===== config.mk =====
export PLATFORM = ihp-sg13g2
export DESIGN_NAME = wino_tile_gen
export DESIGN_NICKNAME = d
export VERILOG_FILES = /design/src/rtl/wino_tile_gen.sv
export SDC_FILE = /design/constraint.sdc
export NUM_CORES = 1
export LEC_CHECK = 0
export ABC_AREA = 1
export ABC_CLOCK_PERIOD_IN_PS = 990
export CAP_MARGIN = 20
export CORE_ASPECT_RATIO = 0.7
export CORE_MARGIN = 35
export CORE_UTILIZATION = 55
export CTS_CLUSTER_SIZE = 8
export DETAILED_ROUTE_END_ITERATION = 7
export DONT_BUFFER_PORTS = 1
export GPL_TIMING_DRIVEN = 0
export PLACE_DENSITY_LB_ADDON = 0.3
export SYNTH_ARGS = -nofsm -noshare
export SYNTH_HDL_FRONTEND = slang
export SYNTH_SLANG_ARGS = --single-unit

===== constraint.sdc =====
create_clock -name clk -period 0.99 [get_ports clk]
set_clock_uncertainty 0.05 [all_clocks]
set_input_delay 0.198 -clock clk [delete_from_list [all_inputs] [get_ports clk]]
set_output_delay 0.198 -clock clk [all_outputs]
set_load 0.005 [all_outputs]

===== src/rtl/wino_tile_gen.sv =====
// Builds overlapping N-sample tiles from a serial signed sample stream.
// Consecutive tiles step by M samples; a short row tail is zero-padded.
//  state  | meaning
//  FILL   | collecting the first N samples of a row
//  STRIDE | collecting M new samples for the next overlapping tile
//  PAD    | shifting zeros in to finish a short final tile
//  OUT    | tile presented on t_data, waiting for t_ready
module wino_tile_gen #(
  parameter int W = 10,
  parameter int N = 5,
  parameter int M = 3
) (
  input  logic           clk,
  input  logic           rst,
  input  logic           s_valid,
  output logic           s_ready,
  input  logic [W-1:0]   s_data,
  input  logic           s_last,
  output logic           t_valid,
  input  logic           t_ready,
  output logic [N*W-1:0] t_data,
  output logic           t_last
);

  localparam int CW = $clog2(N + 1);

  typedef enum logic [1:0] {FILL, STRIDE, PAD, OUT} state_t;

  state_t                  state_q, state_d;
  logic [CW-1:0]           cnt_q, cnt_d;
  logic [CW-1:0]           pad_q, pad_d;
  logic                    last_q, last_d;
  logic [N-1:0][W-1:0]     sr_q, sr_d;
  logic [CW-1:0]           cnt_inc;
  logic [CW-1:0]           tgt;
  logic                    shift_en;
  logic [W-1:0]            shift_val;

  always_comb begin
    state_d   = state_q;
    cnt_d     = cnt_q;
    pad_d     = pad_q;
    last_d    = last_q;
    sr_d      = sr_q;
    s_ready   = 1'b0;
    t_valid   = 1'b0;
    t_last    = 1'b0;
    shift_en  = 1'b0;
    shift_val = '0;
    cnt_inc   = cnt_q + 1'b1;
    tgt       = (state_q == FILL) ? CW'(N) : CW'(M);

    case (state_q)
      FILL, STRIDE: begin
        s_ready = !rst;
        if (s_valid && !rst) begin
          shift_en  = 1'b1;
          shift_val = s_data;
          cnt_d     = cnt_inc;
          if (cnt_inc == tgt) begin
            state_d = OUT;
            last_d  = s_last;
          end else if (s_last) begin
            state_d = PAD;
            pad_d   = tgt - cnt_inc;
          end
        end
      end
      PAD: begin
        shift_en = 1'b1;
        pad_d    = pad_q - 1'b1;
        if (pad_q == CW'(1)) begin
          state_d = OUT;
          last_d  = 1'b1;
        end
      end
      OUT: begin
        t_valid = 1'b1;
        t_last  = last_q;
        if (t_ready) begin
          cnt_d = '0;
          if (last_q) begin
            state_d = FILL;
            last_d  = 1'b0;
            sr_d    = '0;
          end else begin
            state_d = STRIDE;
          end
        end
      end
      default: state_d = FILL;
    endcase

    // sr[0] is the oldest sample; new samples (or pad zeros) enter at sr[N-1]
    if (shift_en) begin
      for (int i = 0; i < N - 1; i++) sr_d[i] = sr_q[i+1];
      sr_d[N-1] = shift_val;
    end
  end

  always_comb begin
    t_data = '0;
    for (int i = 0; i < N; i++) t_data[(N-1-i)*W +: W] = sr_q[i];
  end

  always_ff @(posedge clk) begin
    if (rst) begin
      state_q <= FILL;
      cnt_q   <= '0;
      pad_q   <= '0;
      last_q  <= 1'b0;
      sr_q    <= '0;
    end else begin
      state_q <= state_d;
      cnt_q   <= cnt_d;
      pad_q   <= pad_d;
      last_q  <= last_d;
      sr_q    <= sr_d;
    end
  end

endmodule


; After elaboration in Yosys (flattened, before gate mapping)
; Index checks and enable logic that the tools add are counted.
[op_classes]
reduce_logical = 14
n_addsub = 3
eq_ne = 12
mux = 31
[ops]
columns = op, n
row1 = $mux 50, 4
row2 = $mux 10, 2
row3 = $mux 3, 6
row4 = $ne 2x2->1 const B, 6
row5 = $pmux 3 s2, 2
row6 = $reduce_and 4->1, 3
row7 = $mux 2, 5
row8 = $reduce_bool 2->1, 5
row9 = $mux 1, 9
row10 = $pmux 2 s3, 1
row11 = $reduce_and 3->1, 2
row12 = $eq 2x2->1 const B, 2
row13 = $add 3x1->3 const B, 1
row14 = $eq 3x1->1 const B, 1
row15 = $eq 3x3->1, 1
row16 = $ne 3x3->1 const B, 1
row17 = $pmux 1 s3, 1
row18 = $sub 3x1->3 const B, 1
row19 = $sub 3x3->3, 1
row20 = $eq 2x1->1 const B, 1
row21 = $logic_not 2->1, 1
row22 = $pmux 1 s2, 1
row23 = $reduce_or 2->1, 1
row24 = $logic_and 1x1->1, 1
row25 = $logic_not 1->1, 1
[word_totals]
elab_cells = 69
regBits = 59
output_inout_bits = 53
input_bits = 15

; Logic depth before layout (Yosys ltp)
; Gate-level depths: netlist of the first run.
[depth]
word_depth = 7
mapped_depth = 11
depth_no_buf = 11

; Worst setup path before layout of the first run
; No wires, ideal clock.
[synth_path]
path_type = reg2reg
startpoint = register cnt_q[0]
endpoint = register pad_q[2]
required_ns = 0.822
path_slack_ns = -0.069
arrival_ns = 0.890
period_less_slack_ns = 1.059
setup_time_ns = 0.118
stages_incl_launch_ff = 10
n_path_buf = 0
path_cell_list = dfrbpq_1 -> nand3_1 -> nand2_1 -> nand2_1 -> nand2_2 -> nand3_1 -> nand3_1 -> nand2_1 -> nand2_2 -> nor2b_2
[synth_between]
elab_chain_len = 6
word_cells_on_any_way = 9
cone_classes = 2 x add/sub / 2 x eq/ne / 4 x mux / 1 x reduce/logical
[synth_lines]
columns = element, line
row1 = from (decl), 30  ; logic [CW-1:0] cnt_q, cnt_d;
row2 = from (signal assigned), 115  ; cnt_q <= cnt_d;
row3 = $add 3x1->3 *, 50  ; cnt_inc = cnt_q + 1'b1;
row4 = $sub 3x3->3, 65  ; pad_d = tgt - cnt_inc;
row5 = $mux 3, 63  ; end else if (s_last) begin
row6 = $mux 3, 60  ; if (cnt_inc == tgt) begin
row7 = $mux 3, 56  ; if (s_valid && !rst) begin
row8 = $pmux 3 s2, 53  ; case (state_q)
row9 = to (signal assigned), 116  ; pad_q <= pad_d;
row10 = to (decl), 31  ; logic [CW-1:0] pad_q, pad_d;
; Mark *: on every way between the ends. The rest lies on a longest branch, timed or not. The select of a mux whose other input is x is not followed.
; A chain may end at the register's enable or synchronous reset.

; Worst setup path after layout of the first run
[layout_path]
startpoint = register state_q[1]
endpoint = register sr_q, in the netlist t_data[16]
[layout_between]
elab_chain_len = 5
word_cells_on_any_way = 11
cone_classes = 3 x eq/ne / 2 x mux / 6 x reduce/logical
[layout_lines]
columns = element, line
row1 = from (decl), 29  ; state_t state_q, state_d;
row2 = from (signal assigned), 114  ; state_q <= state_d;
row3 = $eq 2x1->1 / $logic_not 2->1 (equally long branches), 53
row4 = $reduce_or 2->1, 53
row5 = $pmux 1 s2, 53
row6 = $reduce_bool 2->1 (no line), n/a
row7 = $reduce_and 3->1 (no line), n/a
row8 = to (signal assigned), 118  ; sr_q <= sr_d;
row9 = to (decl), 33  ; logic [N-1:0][W-1:0] sr_q, sr_d;
; Parallel ways exist; a longest one is shown, timed or not.

==> reports/metrics.cfg, run 1 <==
[run_status]
outcome=finished, violations left
violations=hold timing, fanout limit, setup timing

[die]
die_w_microns=185.1
die_y_microns=150.6
io_pins=68
start_util_pct=58.83
die-area_sq_um=27880
n_tap_cell=0
rows=20
core_area_sq_um=8673

[route]
drcViolationCount=0
drtPass1Iterations=4
initialDrtViolationCount=378
post_drt_wl_per_cell_microns=35.27
wl_metal2_microns=8532
routed_wl_microns=16750
wl_metal4_microns=1228
route.metal3.wl_microns=6984
ant_nets=0
viasPerCell=6.215
via_count=2952

[timing]
relSlewSlack_pct=88.39
setup_ws_ps=-276.7
drv_fanout=1
setup-violations-final=61
hold_ws_ps=-61.70
hold_viol=3
period_share_pct=127.9
worst_pin_slew_ps=291.2
setup_tns_ps=-13210
slew_viol_final=0
period_needed_ps=1267
rsz0062_at_grt=true
fmax_mhz=789.5

[clocking]
clockBufferDepth=2
clock_latency_ps=330
cts.sinks=59
root_buffer=buf_4
clkTransAtPathRegs_ps=40
cts_tree=done
cts_made_buffers=17
htree_num_levels=4
postCtsHoldBufs=12

[global_routing]
antenna_found_initial=0
grt_max_degree=17
use_metal3_pct=10.16
grt.metal2_usage_pct=16.45
first_global_vias=2665
overflow=0
grt_pass1_wl_microns=19800
grt.busiest_layer=Metal2
grt_usage_pct=6.529
grt_use_metal4_pct=0.2568

[final_layout]
synthToLayoutAreaGrowth_pct=51.92
drive_above_1_share_pct=46.11
nNetsFinal=478
antenna_cells=0
instances_no_fill=475
fin_util_pct=89.37
postLayoutCellArea_sq_um=7751

[critical_path]
crit_path_top_delay_cell=dfrbpq_2
r2r-start=state_q[1]$_SDFFE_PP0P_
cpMostUsedCell=a21oi_2
max_stage_delay_ps=220
crit_required_ps=1140
path_class=reg2reg
startpoint=state_q[1]$_SDFFE_PP0P_
crit_chain=buf_1 -> nand2_2 -> inv_4 -> a21oi_2 -> inv_2 -> a21oi_2 -> inv_4 -> buf_8 -> buf_16 -> nand2_2 -> a21oi_2
crit_buf_inv=6
critPathMaxFanout=8
critPathCaptureType=flip-flop
worstPathArrival_ps=1410
start_kind=flip-flop
cpLargestDelayFamily=buffers and inverters

[synth]
synth.area.top_cells=dfrbpq_1, nand2_1, a21oi_1, buf_8, nand2_2
yosys-top-cells-count=nand2_1, a21oi_1, dfrbpq_1
post-synth-top-count-cell=nand2_1
ys_ff_latch=59
synthFlopType=dfrbpq_1
synth_top_area_share_pct=56.65
yosysTopAreaCell=dfrbpq_1
yosysSeqAreaShare_pct=56.65
ys_types=22
synthCells=321
avgSynthCellArea_sq_um=15.89
synth_area_sq_um=5102
yosysWarnings=1

[power]
vdd_drop_max_v=0.01391
power_leakage_nw=146.1
power.share.combinational_pct=21.4
swShare_pct=23.00
powerDensity_nw_per_um2=907.1
finalPower_mw=7.031
pwr-share-seq_pct=48.6
intPower_mw=5.414
net-switching-power_mw=1.617
p_clk_share_pct=30.0

[placement]
port_buffers=0
place_ws_ps=-375.3
post-dp-hpwl_microns=9282
dp_cells=395
gp_congestion=0.5205
place_area_sq_um=5643

[min_path]
hold_class=in2reg
hold_start=rst

[run]
drv_cap=0

[flip-flops by register name, indices dropped and copies added (netlist names)]
register and flops:
last_q 1, state_q 2, cnt_q 3, t_data 50
pad_q 3
[final timing paths]
| check | cells past startpoint | to | slack, ps |
|---|---|---|---|
| max | 11 | t_data[16]$_SDFFE_PP0P_ | -280 |
| min | 3 | pad_q[2]$_SDFFE_PP0P_ | -60 |
| max reg2reg | 11 | t_data[16]$_SDFFE_PP0P_ | -280 |
| min reg2reg | 2 | t_data[40]$_SDFFE_PP0P_ | 270 |
[cells in the final DEF (no fill, tap or decap)]
| cell | instances |
|---|---|
| buf_4 | 1 |
| nand4_1 | 2 |
| inv_4 | 6 |
| nor2_2 | 4 |
| nand2b_2 | 1 |
| inv_2 | 2 |
| nand3b_1 | 1 |
| inv_8 | 1 |
| a21oi_2 | 51 |
| nor2b_2 | 4 |
| inv_1 | 13 |
| buf_2 | 5 |
| dlygate4sd3_1 | 12 |
| buf_1 | 43 |
| nand2_1 | 39 |
| nor2_1 | 7 |
| dfrbpq_1 | 54 |
| tiehi | 59 |
| xnor2_1 | 1 |
| buf_8 | 40 |
| nand3_1 | 9 |
| nand2_2 | 93 |
| a21oi_1 | 13 |
| dfrbpq_2 | 5 |
| o21ai_1 | 3 |
| buf_16 | 6 |
[cell type report]
| type | instances | area, sq um |
|---|---|---|
| Sequential cell | 59 | 2899 |
| Multi-Input combinational cell | 228 | 2471 |
| Timing Repair Buffer | 65 | 1047 |
| Fill cell | 197 | 921.7 |
| Clock buffer | 26 | 457.2 |
| Tie cell | 59 | 428.2 |
| Buffer | 16 | 279.4 |
| Inverter | 17 | 141.5 |
| Clock inverter | 5 | 27.22 |
[layer usage]
metal / vias up / share of wire [%]
Metal5: - / 0.048
Metal4: 4 / 7.3
Metal3: 197 / 42
Metal2: 1428 / 51
Metal1: 1323 / -
[worst register-to-register path, stage delays in order, from the launching register on]
cell and delay [ps]:
dfrbpq_2 220, buf_1 100, nand2_2 120, inv_4 60, a21oi_2 70, inv_2 50, a21oi_2 40, inv_4 80
buf_8 110, buf_16 80, nand2_2 60, a21oi_2 80
[power by group through the flow]
stage	Clock (mW)	Combinational (mW)	Sequential [mW]
finish	2.11	1.50	3.42
global route	2.21	1.55	3.42
CTS	2.07	1.07	3.41
detailed placement	0	0.681	3.45
global placement	0	0.622	3.44
floorplan	0	0.508	3.42
[cell families (layout without fill, tap and decap cells)]
kind of cell	after synthesis	in the layout	synth area share [%]
simple gates	160	160	24.36
compound gates	67	67	12.23
flops	59	59	56.65
buf+inv	33	129	6.330
other cells	1	59	0.1422
xor+xnor	1	1	0.2845
[timing repair]
| item | in CTS | in global routing |
|---|---|---|
| resized for setup | 110 | 101 |
| endpoints found under the setup margin | 59 | 62 |
| hold endpoints to repair | 15 | 4 |
| setup buffers | 23 | 17 |
| pin swaps | 32 | 46 |
Note: power is estimated with default switching activity, not from simulation.
==> run 2, diff against run 1 <==
- ABC_AREA: 1 -> 0
- PLACE_DENSITY: not set -> 0.84
- PLACE_DENSITY_LB_ADDON: 0.3 -> not set
==> run 2 against run 1 <==
  * The flow finishes with violations (fanout limit, setup timing)
  * Synthesized area is 0.96% lower
  * Die area is 0.56% lower
  * Count of clock-buffer cells in the layout is 9 lower
  * Critical path depth is 2 lower
  * Wire length is 2.7% higher
  * Global-route usage is 0.48 points higher
  * Sequential share of layout area is 2.4 points higher
  * Largest power group unchanged
==> reports/metrics.cfg, run 2 <==
[timing]
setup_tns_ps=-11800  ; +1407 ps
setup_ws_ps=-267.1  ; +9.546 ps
fmax_mhz=795.5  ; +0.76%
slew_viol_final=0  ; unchanged
period_needed_ps=1257  ; -9.546 ps
period_share_pct=127.0  ; -0.96 points
worst_pin_slew_ps=253.6  ; -37.58 ps
drv_fanout=1  ; unchanged
rsz0062_at_grt=true
relSlewSlack_pct=89.89  ; +1.5 points
hold_viol=0  ; -3
setup-violations-final=60  ; -1.6%

[run_status]
outcome=finished, violations left
violations=fanout limit, setup timing

[route]
via_count=2925  ; -0.91%
initialDrtViolationCount=399  ; +5.6%
ant_nets=0  ; unchanged
viasPerCell=7.065  ; +14%
drtPass1Iterations=4  ; unchanged
drcViolationCount=0  ; unchanged
post_drt_wl_per_cell_microns=41.55  ; +18%
routed_wl_microns=17200  ; +2.7%

[critical_path]
path_class=reg2reg
critPathMaxFanout=8  ; unchanged
crit_buf_inv=4  ; -2
cpLargestDelayFamily=simple AND/OR/NAND/NOR gates
start_kind=flip-flop
max_stage_delay_ps=210  ; about the same
crit_path_top_delay_cell=dfrbpq_2
worstPathArrival_ps=1400  ; about the same
crit_chain=nor2_2 -> and2_1 -> buf_8 -> nand2b_2 -> buf_8 -> buf_16 -> buf_16 -> a22oi_1 -> nor2_1
critPathCaptureType=flip-flop
crit_required_ps=1130  ; about the same

[final_layout]
drive_above_1_share_pct=19.81  ; -26 points
nNetsFinal=426  ; -11%
synthToLayoutAreaGrowth_pct=43.95
largest_register_ffs=50  ; unchanged
antenna_cells=0  ; unchanged
postLayoutCellArea_sq_um=7274  ; -6.2%
instances_no_fill=414  ; -13%
final_common_cell=tiehi
fill_cells=239  ; +21%
layout_common_cells=tiehi, dfrbpq_1, nor2_1, a22oi_1, buf_8

[synth]
synthCells=277  ; -14%
ys_ff_latch=59  ; unchanged
post-synth-top-count-cell=dfrbpq_1
yosysTopAreaCell=dfrbpq_1
synth_area_sq_um=5053  ; -0.96%
synthFlopType=dfrbpq_1
yosysSeqAreaShare_pct=57.22  ; +0.57 points
synthSimpleGateAreaFrac_pct=17.46  ; -6.9 points
synth_top_area_share_pct=57.22  ; +0.57 points
synth_xor_xnor_area_share_pct=0.8621  ; +0.58 points
yosysWarnings=1  ; unchanged
synthMuxAreaShare_pct=0.7184  ; +0.72 points
synth_compound_area_share_pct=15.48  ; +3.2 points
synth.area.top_cells=dfrbpq_1, a22oi_1, nor2_1, buf_8, o21ai_1
ys_types=28  ; +27%
synth_comb_area_leader=simple AND/OR/NAND/NOR gates
avgSynthCellArea_sq_um=18.24  ; +15%
yosys-top-cells-count=dfrbpq_1, nor2_1, a22oi_1

[die]
die-area_sq_um=27720  ; -0.56%
rows=20  ; unchanged
n_tap_cell=0  ; unchanged
die_w_microns=184.6  ; -0.30%
die_y_microns=150.2  ; -0.26%
io_pins=68  ; unchanged
start_util_pct=58.51  ; -0.32 points
core_area_sq_um=8637  ; -0.42%

[global_routing]
grt_max_degree=17  ; unchanged
overflow=0  ; unchanged
grt_pass1_wl_microns=21020  ; +6.1%
grt_usage_pct=7.011  ; +0.48 points
first_global_vias=2622  ; -1.6%
antenna_found_initial=0  ; unchanged

[run]
drv_cap=0  ; unchanged

[placement]
place_ws_ps=-419.0  ; -43.71 ps
port_buffers=0  ; unchanged
gp_congestion=0.5314  ; +2.1%
dp_cells=357  ; -9.6%
post-dp-hpwl_microns=9394  ; +1.2%
place_area_sq_um=5655  ; +0.23%

[power]
power.share.combinational_pct=13.7  ; -7.7 points
intPower_mw=4.999  ; -7.7%
pwr-share-seq_pct=54.4  ; +5.8 points
vdd_drop_max_v=0.009283  ; -33%
powerDensity_nw_per_um2=843.5  ; -7.0%
power_leakage_nw=169.5  ; +16%
net-switching-power_mw=1.136  ; -30%
p_clk_share_pct=31.8  ; +1.8 points
swShare_pct=18.52  ; -4.5 points

[clocking]
htree_num_levels=4  ; unchanged
clockBufferDepth=2  ; unchanged
root_buffer=buf_4
clock_latency_ps=330  ; about the same
cts_made_buffers=17  ; unchanged
cts.sinks=59  ; unchanged
clkTransAtPathRegs_ps=30  ; about the same
cts_tree=done

[min_path]
hold_class=in2reg

-- run 2: cell types whose count changed after synthesis, sizes merged, moves of 7 or more --
cell,delta
a21oi,-54
a22oi,+51
and2,+8
buf,+8
inv,-11
nand2,-122
nor2,+47
o21ai,+7
-- run 2: cell families after synthesis --
kind of cell	after synthesis
AO/OA/AOI/OAI	74
AND/OR/NAND/NOR	108
other	1
flip-flops	59
buffers and inverters	30
XOR/XNOR	3
multiplexers	2
-- run 2: power groups by stage --
stage	logic, mW	clock network [mW]	registers (mW)
global route	0.874	2.05	3.34
CTS	0.676	1.93	3.33
global placement	0.376	0	3.36
floorplan	0.320	0	3.35
finish	0.843	1.95	3.34
detailed placement	0.420	0	3.36
-- run 2: area by class of cell --
cell class	instances	area [sq um]	share of cell area, %
Multi-Input combinational cell	187	1814	24.94
Inverter	6	32.66	0.4490
Clock inverter	5	27.22	0.3742
Buffer	23	553.4	7.608
Tie cell	59	428.2	5.887
Clock buffer	17	391.9	5.388
Sequential cell	59	2898	39.84
Timing Repair Buffer	58	1129	15.52
-- run 2: metrics by stage --
step	power [mW]	hold WS, ps	utilization, %
3_5_place_dp	3.782	282.7	65.48
2_1_floorplan	3.665	241.8	-
3_3_place_gp	3.737	265.0	63.63
5_1_grt	6.269	26.49	84.22
6_report	6.136	37.24	84.22
4_1_cts	5.937	3.739	80.00
-- run 2: what timing repair did --
item / in CTS / in global routing
resized for setup: 60 / 38
hold endpoints to repair: 13 / 0
setup buffers: 12 / 11
pin swaps: 27 / 32
hold buffers: 13 / 0
setup endpoints to repair: 61 / 61
-- run 2: metal layers --
layer | share of wire (%) | wire, microns | GRT usage [%]
Metal4 | 12 | 2059 | 0.5151
Metal5 | 0.12 | 20 | 0
Metal2 | 46 | 7864 | 17.42
Metal3 | 42 | 7259 | 10.91
-- run 2: worst paths after layout --
kind | cells past startpoint | from | endpoint | slack [ps]
setup / recovery | 9 | state_q[1]$_SDFFE_PP0P_ | t_data[23]$_SDFFE_PP0P_ | -270
hold / removal | 2 | s_last | last_q$_SDFFE_PP0P_ | 40
setup reg to reg | 9 | state_q[1]$_SDFFE_PP0P_ | t_data[23]$_SDFFE_PP0P_ | -270
hold reg to reg | 2 | t_data[34]$_SDFFE_PP0P_ | t_data[44]$_SDFFE_PP0P_ | 300
